File: src/rtl/br_checkpoint_stack.sv
// rtl/br_checkpoint_stack.sv - branch checkpoint storage with dependency-mask squash and 1-cycle recovery
`ifndef BR_STATE_W
`define BR_STATE_W 2
`endif
`ifndef BR_PR_CORRECT
`define BR_PR_CORRECT 2'b01
`endif
`ifndef BR_PR_WRONG
`define BR_PR_WRONG 2'b10
`endif

module br_checkpoint_stack #(
    parameter int BR_MASK_W  = 5,
    parameter int ARCH_REGS  = 32,
    parameter int PREG_IDX_W = 6,
    parameter int FL_PTR_W   = 5
) (
    input  logic                            clk,
    input  logic                            rst,
    input  logic                            save_en_i,
    input  logic [BR_MASK_W-1:0]            save_bit_i,
    input  logic [BR_MASK_W-1:0]            save_dep_mask_i,
    input  logic [ARCH_REGS*PREG_IDX_W-1:0] mt_snapshot_i,
    input  logic [FL_PTR_W-1:0]             fl_head_i,
    input  logic [`BR_STATE_W-1:0]          br_state_i,
    input  logic [BR_MASK_W-1:0]            br_bit_i,
    output logic                            rcv_valid_o,
    output logic [ARCH_REGS*PREG_IDX_W-1:0] rcv_mt_o,
    output logic [FL_PTR_W-1:0]             rcv_fl_head_o,
    output logic [BR_MASK_W-1:0]            slot_valid_o,
    output logic                            err_o
);
    localparam int MT_W = ARCH_REGS * PREG_IDX_W;

    logic [BR_MASK_W-1:0] r_valid;
    logic [BR_MASK_W-1:0] r_dep [BR_MASK_W];
    logic [MT_W-1:0]      r_mt  [BR_MASK_W];
    logic [FL_PTR_W-1:0]  r_fl  [BR_MASK_W];
    logic                 r_rcv_valid;
    logic [MT_W-1:0]      r_rcv_mt;
    logic [FL_PTR_W-1:0]  r_rcv_fl;
    logic                 r_err;

    logic                 w_correct;
    logic                 w_wrong;
    logic                 w_res_ok;
    logic                 w_corr_act;
    logic                 w_wrong_act;
    logic                 w_save_ok;
    logic [BR_MASK_W-1:0] w_clr;
    logic [BR_MASK_W-1:0] w_save_vec;
    logic [BR_MASK_W-1:0] w_kill;
    logic [BR_MASK_W-1:0] w_valid_nxt;
    logic [MT_W-1:0]      w_sel_mt;
    logic [FL_PTR_W-1:0]  w_sel_fl;
    logic                 w_err_set;

    assign w_correct   = (br_state_i == `BR_PR_CORRECT);
    assign w_wrong     = (br_state_i == `BR_PR_WRONG);
    // A resolution only acts when it names exactly one live slot.
    assign w_res_ok    = $onehot(br_bit_i) && ((br_bit_i & r_valid) != '0);
    assign w_corr_act  = w_correct && w_res_ok;
    assign w_wrong_act = w_wrong && w_res_ok;
    assign w_clr       = w_corr_act ? br_bit_i : '0;
    assign w_save_ok   = save_en_i && !w_wrong && $onehot(save_bit_i);
    assign w_save_vec  = w_save_ok ? save_bit_i : '0;

    always_comb begin
        w_sel_mt = '0;
        w_sel_fl = '0;
        w_kill   = '0;
        for (int i = 0; i < BR_MASK_W; i++) begin
            if (br_bit_i[i]) begin
                w_sel_mt = w_sel_mt | r_mt[i];
                w_sel_fl = w_sel_fl | r_fl[i];
            end
            w_kill[i] = br_bit_i[i] | ((r_dep[i] & br_bit_i) != '0);
        end
    end

    // A save into a slot freed by a same-cycle CORRECT wins over the free.
    assign w_valid_nxt = (r_valid & ~w_clr & ~(w_wrong_act ? w_kill : '0)) | w_save_vec;

    assign w_err_set = (save_en_i && w_wrong)
                    || (save_en_i && !$onehot(save_bit_i))
                    || ((w_save_vec & r_valid & ~w_clr) != '0)
                    || ((w_correct || w_wrong) && !w_res_ok);

    always_ff @(posedge clk) begin
        if (!rst) begin
            r_valid     <= '0;
            r_rcv_valid <= 1'b0;
            r_rcv_mt    <= '0;
            r_rcv_fl    <= '0;
            r_err       <= 1'b0;
            for (int i = 0; i < BR_MASK_W; i++) begin
                r_dep[i] <= '0;
            end
        end else begin
            r_valid     <= w_valid_nxt;
            r_rcv_valid <= w_wrong_act;
            if (w_wrong_act) begin
                r_rcv_mt <= w_sel_mt;
                r_rcv_fl <= w_sel_fl;
            end
            if (w_err_set) begin
                r_err <= 1'b1;
            end
            for (int i = 0; i < BR_MASK_W; i++) begin
                r_dep[i] <= w_save_vec[i] ? (save_dep_mask_i & ~w_clr) : (r_dep[i] & ~w_clr);
            end
        end
    end

    // Snapshot payload is only meaningful while its valid bit is set, so it carries no reset.
    always_ff @(posedge clk) begin
        for (int i = 0; i < BR_MASK_W; i++) begin
            if (w_save_vec[i]) begin
                r_mt[i] <= mt_snapshot_i;
                r_fl[i] <= fl_head_i;
            end
        end
    end

    assign rcv_valid_o   = r_rcv_valid;
    assign rcv_mt_o      = r_rcv_mt;
    assign rcv_fl_head_o = r_rcv_fl;
    assign slot_valid_o  = r_valid;
    assign err_o         = r_err;
endmodule

File: config.mk
export PLATFORM = asap7
export DESIGN_NAME = br_checkpoint_stack
export DESIGN_NICKNAME = d
export VERILOG_FILES = /design/src/rtl/br_checkpoint_stack.sv
export SDC_FILE = /design/constraint.sdc
export NUM_CORES = 1
export LEC_CHECK = 0
export ABC_CLOCK_PERIOD_IN_PS = 1280
export BUFFER_PORTS_ARGS = -buffer_cell BUFx4_ASAP7_75t_R
export CAP_MARGIN = 5
export CORE_ASPECT_RATIO = 1.5
export CORE_MARGIN = 3
export CORE_UTILIZATION = 47
export CORNER = WC
export CTS_BUF_LIST = BUFx2_ASAP7_75t_R
export DETAILED_ROUTE_END_ITERATION = 10
export PLACE_DENSITY = 0.76
export SLEW_MARGIN = 20
export SYNTH_ARGS = -nofsm -noshare
export SYNTH_HDL_FRONTEND = slang
export SYNTH_SLANG_ARGS = --single-unit
File: constraint.sdc
# times in ps, capacitances in fF
create_clock -name clk -period 1280 [get_ports clk]
set_input_delay 192 -clock clk [delete_from_list [all_inputs] [get_ports clk]]
set_output_delay 192 -clock clk [all_outputs]
set_load 0.5 [all_outputs]
==> results of run 1 <==
-- registers in the layout, indices dropped and copies added, names as in the netlist --
| register | cells |
|---|---|
| rcv_valid_o | 1 |
| err_o | 1 |
| r_fl | 25 |
| rcv_fl_head_o | 5 |
| r_mt | 960 |
| slot_valid_o | 5 |
| rcv_mt_o | 192 |
| r_dep | 20 |
-- power groups by stage --
stage | sequential [mW] | combinational, mW | clock [mW]
3_3_place_gp | 1.48 | 0.682 | 0
2_1_floorplan | 1.47 | 0.622 | 0
6_report | 1.45 | 0.723 | 0.490
3_5_place_dp | 1.49 | 0.690 | 0
5_1_grt | 1.46 | 0.758 | 0.528
4_1_cts | 1.45 | 0.714 | 0.495
-- per-stage QoR --
stage	instances	total power, mW
after global placement	5889	2.17
after CTS	6593	2.66
after floorplan	5579	2.10
after detailed placement	5893	2.18
final	6739	2.66
after global routing	6739	2.75
-- worst reg2reg max path, stage delays in order (launching register included) --
cell      delay [ps]
DFFHQNx1          91
OR5x1             65
OA211x2           59
OR3x1             52
OR3x2            112
BUFx6f            70
BUFx24            95
NAND2x1           42
OA211x2           41
-- cells in the mapped netlist (all sizes together) (2+ instances only) --
cell type	n	area (um2)
AO21	825	72.2
OR5	5	0.583
AND2	588	51.4
XOR2	3	0.481
OA222	85	14.9
AND3	3	0.262
AO221	119	17.4
OA22	80	11.7
AND5	2	0.233
OA21	180	18.4
NOR2	240	21.0
BUF	617	46.6
OA211	227	26.5
XNOR2	2	0.321
OR2	2	0.175
NAND2	459	40.2
DFFHQN	1209	353
INV	801	35.0
OR3	7	0.612
OAI21	2	0.233
AO222	117	20.5
-- cell type report --
class,count,area (um2),share of cell area
clock inverter,43,3.37,0.00414
clock buffer,278,20.3,0.0249
timing repair buffer,1010,91.0,0.112
sequential,1209,353,0.433
multi-input combinational,2952,298,0.366
tap,446,13.0,0.0160
inverter,801,35.2,0.0433
-- cells by family after synthesis --
| family | Yosys count | share of synthesized area |
|---|---|---|
| flip-flops | 1209 | 0.482 |
| AND/OR/NAND/NOR | 1306 | 0.156 |
| buffers and inverters | 1418 | 0.112 |
| AO/OA/AOI/OAI | 1640 | 0.249 |
| XOR/XNOR | 5 | 0.00110 |
| adder cells (fa/ha/maj) | 1 | 0.000179 |
-- metal layers --
| layer | up-vias | wire [um] | track usage |
|---|---|---|---|
| M5 | 4 | 476 | 0.0215 |
| M4 | 398 | 2560 | 0.0435 |
| M2 | 27500 | 6550 | 0.223 |
| M3 | 3228 | 8140 | 0.192 |
| M6 | 0 | 1 | 0 |
| M7 | - | 0 | 0 |
| M1 | 19500 | - | - |
-- worst paths after layout --
check	start	end	slack, ps	cells past startpoint
worst max-delay path	slot_valid_o[3]$_SDFF_PN0_	rcv_mt_o[62]$_SDFFE_PN0P_	621	8
worst min-delay path	mt_snapshot_i[48]	r_mt[0][816]$_DFFE_PP_	48	4
worst max register to register	slot_valid_o[3]$_SDFF_PN0_	rcv_mt_o[62]$_SDFFE_PN0P_	621	8
worst min register to register	r_fl[0][19]$_DFFE_PP_	r_fl[0][19]$_DFFE_PP_	96	2
-- cell usage in the layout, fill, tap and decap left out, drive strengths merged --
cell     instances
BUF           1288
DFFHQN        1209
INV            842
AO21           825
AND2           588
NAND2          459
NOR2           240
OA211          227
OA21           180
AO221          119
AO222          117
OA222           85
OA22            80
OR3              7
OR5              5
XOR2             3
AND3             3
OR2              2
XNOR2            2
AND5             2
OAI21            2
CKINVDC          2
AOI211           1
MAJ              1
AOI21            1
OA221            1
AO32             1
OA31             1
==> reports/results.ini, run 1 <==
[outcome]
status=complete, no violations

[critical_path]
crit_path_max_fanout=44
crit_type=reg2reg
crit_family=simple AND/OR/NAND/NOR gates
crit_top_cell=OA211x2
crit_slowest_cell=OR3x2
crit_chain=OR5x1 -> OA211x2 -> OR3x1 -> OR3x2 -> BUFx6f -> BUFx24 -> NAND2x1 -> OA211x2
required_ps=1488
worst_setup_path_end_kind=flip-flop
critPathBufInv=2
critical_path_arrival_ps=866
critPathMaxStageDelay_ps=112
start_kind=flip-flop

[sta]
worst_pin_slew_ps=276
clock.fmax_ghz=1.52
final-hold-violation-count=0
rsz0062_at_grt=no
setup_tns_ps=0
min_period_ps=659
setup_violations=0
setup_slack_ps=621
relSlewSlack=0.138
skew_ps=27.5
hold_slack_ps=48.0
slew_viol_final=0
finalCritPeriodShare=0.515

[power]
p_int_mw=1.95
comb_power_share=0.272
peakVddDrop_mv=1.32
p_per_area_nw_per_um2=3270
power_frac_seq=0.544
p_sw_uw=699
clkPwrFrac=0.184
p_sw_frac=0.263
p_leak_nw=10300

[synthesis]
syn_area_um2=732
synth_seq_cells=1209
yosysSeqAreaShare=0.482
synth.avg_cell_area_um2=0.131
syn-instance-count=5579
ys.flop_type=DFFHQNx1
yosysUniqueCellTypes=30
synthArstFlopShare=0
yosysWarnings=4
synth_nets=5796

[cts]
holdBufCountCts=379
clk_latency_ps=248
cts_tree=done
cts_max_level=4
clk_path_buf_depth=3
ctsResizeCount=0
cts_sinks=1209
clk_pin_slew_ps=41
cts_setup_buffers=0
cts_made_buffers=198
cts_root_buf=BUFx2

[routing]
remaining_drc_errors=0
first_iter_violations=1088
wl_per_cell_um=2.63
routed_via_density=7.50
totalWireLength_um=17700
vias=50600
postRouteAntennaNets=0
dr.pass1.iters=5

[global_route]
grt_pass1_wl_um=26300
grt_overflow=0
grt_max_degree=88
grt_util_all_layers=0.0982
grt_pass1_vias=46400

[hold_path]
hold_class=in2reg

[floorplan]
pin_count=421
dieArea_um2=2080
start_util=0.473
core_area_um2=1550
die_w_um=38.2
die_h_um=54.3
num_rows=178

[place]
io_buffers=420
place_hpwl_um=10600
dpl_cell_area_um2=749
globalplace.congestion=0.553
dp_slack_ps=417

[layout]
synthToLayoutAreaGrowth_pct=11.1
drive_gt1_frac=0.417
fillers=7462
fin_util=0.526
nets=6389
antennaDiodeCount=0
final_cell_area_um2=813

[run]
drv_cap=0

Power figures use the tool's default switching activity.
==> run 2: changes to the inputs <==
--- a/config.mk
+++ b/config.mk
@@ -5,7 +5,7 @@
 export SDC_FILE = /design/constraint.sdc
 export NUM_CORES = 1
 export LEC_CHECK = 0
-export ABC_CLOCK_PERIOD_IN_PS = 1280
+export ABC_CLOCK_PERIOD_IN_PS = 640
 export BUFFER_PORTS_ARGS = -buffer_cell BUFx4_ASAP7_75t_R
 export CAP_MARGIN = 5
 export CORE_ASPECT_RATIO = 1.5
==> constraint.sdc (replaced) <==
# times in ps, capacitances in fF
create_clock -name clk -period 640 [get_ports clk]
set_input_delay 96 -clock clk [delete_from_list [all_inputs] [get_ports clk]]
set_output_delay 96 -clock clk [all_outputs]
set_load 0.5 [all_outputs]
==> run 2 against run 1 <==
Net effect: setup slack worse by 570 ps; via count is 12% higher; combinational power is 130% higher; global-route usage is 0.62 points higher; flip-flop and latch count stayed put; fmax is 12% higher; first-iteration DRC count is 11% higher; hold slack worse by 8.3 ps; die area stayed put; total power is 110% higher; critical endpoint is now rcv_mt_o[33]$_SDFFE_PN0P_.
==> reports/results.ini, run 2 (synthesis gave the netlist of run 1 again) <==
[outcome]
status=complete, no violations

[layout]
final_common_cell=BUFx2
antennaDiodeCount=0
regMostFlops=r_mt
synthToLayoutAreaGrowth_pct=21.8
layout_common_cells=BUFx2, DFFHQNx1, AO21x1
drive_gt1_frac=0.501
fin_cells=7799
largest_reg_flops=960
nets=7429
final_cell_area_um2=892

[critical_path]
crit_slowest_cell=DFFHQNx1
critical_path_arrival_ps=793
reg2reg_slack_ps=53
crit_type=reg2reg
r2r_start=slot_valid_o[3]$_SDFF_PN0_
crit_path_max_fanout=37
cp.depth=8
crit_top_cell=OA211x2
critPathBufInv=2
start_kind=flip-flop
worstReg2RegEnd=rcv_mt_o[33]$_SDFFE_PN0P_
startpoint=slot_valid_o[3]$_SDFF_PN0_
crit_chain=OR5x1 -> OA211x2 -> OR3x1 -> OR3x2 -> BUFx6f -> BUFx3 -> NAND2x1 -> OA211x2
crit_family=simple AND/OR/NAND/NOR gates
required_ps=846
critPathMaxStageDelay_ps=94
worst_setup_path_end_kind=flip-flop
endpoint=rcv_mt_o[33]$_SDFFE_PN0P_
worst_r2r_path_depth=8

[routing]
remaining_drc_errors=0
drt-m2-wl_um=6720
wl_per_cell_um=2.48
dr.pass1.iters=5
wl_m3_um=9400
wl_m4_um=2750
first_iter_violations=1208
postRouteAntennaNets=0
routed_via_density=7.25
vias=56600
totalWireLength_um=19400
maxUsedRoutingLayer=M6

[sta]
setup_violations=0
clock.fmax_ghz=1.70
setup_slack_ps=53.4
skew_ps=31.5
slew_viol_final=0
relSlewSlack=0.193
finalCritPeriodShare=0.917
setup_tns_ps=0
min_period_ps=587
rsz0062_at_grt=no
final-hold-violation-count=0
worst_pin_slew_ps=258

[cts]
clk_pin_slew_ps=41
cts_made_buffers=196
holdBufCountCts=1265
clk_latency_ps=252
clk_path_buf_depth=3
cts_sinks=1209
cts_max_level=4
ctsResizeCount=0
cts_root_buf=BUFx2
cts_tree=done
cts_setup_buffers=0

[floorplan]
start_util=0.473
die_h_um=54.3
die_w_um=38.2
num_rows=178
core_area_um2=1550
dieArea_um2=2080
pin_count=421

[global_route]
grt_pass1_vias=52300
grt_pass1_wl_um=28300
grt_overflow=0
grt_util_all_layers=0.104
grt_max_degree=97

[place]
place_hpwl_um=11200
io_buffers=420
dp_slack_ps=20.5
dpl_cell_area_um2=757
globalplace.congestion=0.556
dp.cells=5972

[run]
drv_cap=0

[power]
p_leak_nw=11500
peakVddDrop_mv=2.84
p_per_area_nw_per_um2=6250

[hold_path]
hold_class=in2reg

## run 2: cell types whose count changed in the layout (fill, tap and decap cells not counted), moves of 2 or more
cell / change
BUFx3: +32
BUFx12: -2
INVx6: -2
BUFx2: +1016
CKINVDCx6p67: +4
INVx3: -3
BUFx10: -2
INVx2: -5
BUFx6f: +30
INVx5: +3
BUFx16f: -5
BUFx5: -3
## run 2: per-stage QoR
stage	utilization	power [mW]	hold WS [ps]
after floorplan	-	4.18	94.3
after global placement	0.489	4.34	96.3
after detailed placement	0.489	4.36	96.5
after CTS	0.566	5.52	-115
after global routing	0.576	5.74	-1.20
final	0.576	5.58	39.7
## run 2: how the worst min path moves through the flow
stage / startpoint / endpoint / cells after the start
floorplan: r_fl[0][19]$_DFFE_PP_ / r_fl[0][19]$_DFFE_PP_ / 2
global placement: r_mt[0][767]$_DFFE_PP_ / r_mt[0][767]$_DFFE_PP_ / 2
detailed placement: r_mt[0][52]$_DFFE_PP_ / r_mt[0][52]$_DFFE_PP_ / 2
CTS: save_dep_mask_i[4] / r_dep[0][14]$_SDFF_PN0_ / 2
global route: save_bit_i[4] / r_mt[0][407]$_DFFE_PP_ / 6
finish: mt_snapshot_i[33] / r_mt[0][225]$_DFFE_PP_ / 7
## run 2: where the power goes
group          internal (mW)  switching (mW)
registers               2.67           0.233
logic                   1.02           0.621
clock network          0.383           0.643
## run 2: layer usage
| layer | track usage | up-vias |
|---|---|---|
| M1 | - | 21600 |
| M2 | 0.232 | 30400 |
| M3 | 0.215 | 4167 |
| M4 | 0.0389 | 470 |
| M5 | 0.0217 | 2 |
| M6 | 0 | 0 |
| M7 | 0 | - |
## run 2: tightest hold or removal path: stages
cell,delay (ps)
BUFx2,19
BUFx2,24
BUFx2,24
BUFx4,31
BUFx2,24
BUFx2,32
AO21x1,29
## run 2: area by class of cell
cell class / instances / area (um2)
clock inverter: 39 / 4.01
clock buffer: 300 / 21.9
fill: 6856 / 655
tap: 446 / 13.0
multi-input combinational: 2952 / 298
timing repair buffer: 2052 / 167
sequential: 1209 / 353
inverter: 801 / 35.2
==> run 3: changes to the inputs <==
--- a/config.mk
+++ b/config.mk
@@ -6,7 +6,6 @@
 export NUM_CORES = 1
 export LEC_CHECK = 0
 export ABC_CLOCK_PERIOD_IN_PS = 640
-export BUFFER_PORTS_ARGS = -buffer_cell BUFx4_ASAP7_75t_R
 export CAP_MARGIN = 5
 export CORE_ASPECT_RATIO = 1.5
 export CORE_MARGIN = 3
@@ -14,7 +13,8 @@
 export CORNER = WC
 export CTS_BUF_LIST = BUFx2_ASAP7_75t_R
 export DETAILED_ROUTE_END_ITERATION = 10
-export PLACE_DENSITY = 0.76
+export DONT_BUFFER_PORTS = 1
+export PLACE_DENSITY = 0.73
 export SLEW_MARGIN = 20
 export SYNTH_ARGS = -nofsm -noshare
 export SYNTH_HDL_FRONTEND = slang
==> run 3 against run 2 <==
Net effect: the run now ends with slew limit unresolved; clock skew down 3.9 ps; clock power about the same; clock-buffer cell count down 17; non-clock buffer count down 48; flip-flop and latch count unchanged; sequential power about the same; total power up 1.6%; die area unchanged; critical path depth up 3; combinational power up 7%; first-iteration DRC count down 2.4%; routed wire length up 3.4%; largest power group unchanged.
==> reports/results.ini, run 3 (synthesis gave the netlist of run 1 again) <==
[outcome]
status=finished with violations
failed_checks=slew limit

[run]
drv_cap=0

[routing]
dr.pass1.iters=6
routed_via_density=7.39
wl_m3_um=9810
wl_m4_um=2890
wl_per_cell_um=2.59
postRouteAntennaNets=0
vias=57200
drt-m2-wl_um=6770
totalWireLength_um=20000
remaining_drc_errors=0
first_iter_violations=1179

[global_route]
grt_overflow=0
grt_pass1_vias=49200
grt_pass1_wl_um=27700
grt_max_degree=210
grt_util_all_layers=0.103

[cts]
cts_sinks=1209
clk_latency_ps=251
clk_pin_slew_ps=48
cts_max_level=4
ctsResizeCount=0
cts_made_buffers=194
cts_root_buf=BUFx2
cts_setup_buffers=0
clk_path_buf_depth=3
cts_tree=done
holdBufCountCts=1175

[critical_path]
critPathMaxStageDelay_ps=88
required_ps=867
start_kind=flip-flop
critical_path_arrival_ps=835
critPathBufInv=5
r2r_start=slot_valid_o[3]$_SDFF_PN0_
startpoint=slot_valid_o[3]$_SDFF_PN0_
crit_type=reg2reg
crit_path_max_fanout=19
worst_setup_path_end_kind=flip-flop
crit_family=buffers and inverters
crit_top_cell=BUFx2
crit_chain=OR5x1 -> OA211x2 -> OR3x1 -> OR3x2 -> BUFx2 -> BUFx6f -> BUFx2 -> OA21x2 -> BUFx2 -> OA21x2 -> BUFx2
crit_slowest_cell=DFFHQNx1

[floorplan]
start_util=0.473
core_area_um2=1550
die_h_um=54.3
num_rows=178
dieArea_um2=2080
pin_count=421
die_w_um=38.2

[sta]
setup_violations=0
skew_ps=27.6
slew_viol_final=22
finalCritPeriodShare=0.949
hold_slack_ps=36.4
final-hold-violation-count=0
worst_pin_slew_ps=337
clock.fmax_ghz=1.65
setup_slack_ps=32.5
min_period_ps=608
relSlewSlack=-0.0519
rsz0062_at_grt=no
setup_tns_ps=0

[place]
io_buffers=0
dp_slack_ps=-50.2
place_hpwl_um=10800
globalplace.congestion=0.560
dp.cells=5542
dpl_cell_area_um2=713

[power]
power_frac_seq=0.513
clkPwrFrac=0.177
p_per_area_nw_per_um2=6470
peakVddDrop_mv=3.18
p_sw_mw=1.54
p_sw_frac=0.272
p_leak_nw=10700
p_int_mw=4.12
comb_power_share=0.310
power_mw=5.67

[layout]
regMostFlops=r_mt
synthToLayoutAreaGrowth_pct=19.6
final_common_cell=BUFx2
drive_gt1_frac=0.497
fin_cells=7741
fin_util=0.566
fillers=6640
largest_reg_flops=960
antennaDiodeCount=0
nets=7379
layout_common_cells=BUFx2, DFFHQNx1, AO21x1
seq_area_um2=353
multi_input_area_um2=298
final_cell_area_um2=875

[hold_path]
worstHoldStart=mt_snapshot_i[186]
hold_class=in2reg

-- run 3: worst paths after layout --
| path | end | slack (ps) | cells past startpoint |
|---|---|---|---|
| hold / removal | r_mt[0][186]$_DFFE_PP_ | 36 | 8 |
| setup / recovery | slot_valid_o[0]$_SDFF_PN0_ | 32 | 11 |
| hold reg to reg | r_mt[0][48]$_DFFE_PP_ | 97 | 2 |
| setup reg to reg | slot_valid_o[0]$_SDFF_PN0_ | 32 | 11 |
-- run 3: final cells by class --
class                           count  area share
Inverter                          801      0.0402
Timing Repair Buffer             2004       0.174
Sequential cell                  1209       0.403
Clock buffer                      283      0.0236
Multi-Input combinational cell   2952       0.340
Tap cell                          446      0.0149
Clock inverter                     46     0.00433
-- run 3: tightest hold or removal path, cell delays in order --
cell and delay, ps:
BUFx2 19, BUFx2 23, BUFx2 23, BUFx2 23
BUFx2 23, BUFx2 29, AO21x1 26, BUFx2 23
-- run 3: power by group through the flow --
stage          logic, mW  registers [mW]  clock network [mW]
6_report            1.76            2.91                1.00
5_1_grt             1.83            2.93                1.07
2_1_floorplan       1.24            2.95                   0
4_1_cts             1.61            2.89               0.996
3_3_place_gp        1.30            2.97                   0
3_5_place_dp        1.32            2.97                   0
-- run 3: routing by layer --
metal | track usage | part of all wire | vias to the layer above
M1 | - | - | 21400
M2 | 0.221 | 0.34 | 30600
M3 | 0.213 | 0.49 | 4641
M4 | 0.0444 | 0.14 | 564
M5 | 0.0217 | 0.028 | 2
M6 | 0 | 0 | 0
M7 | 0 | 0 | -
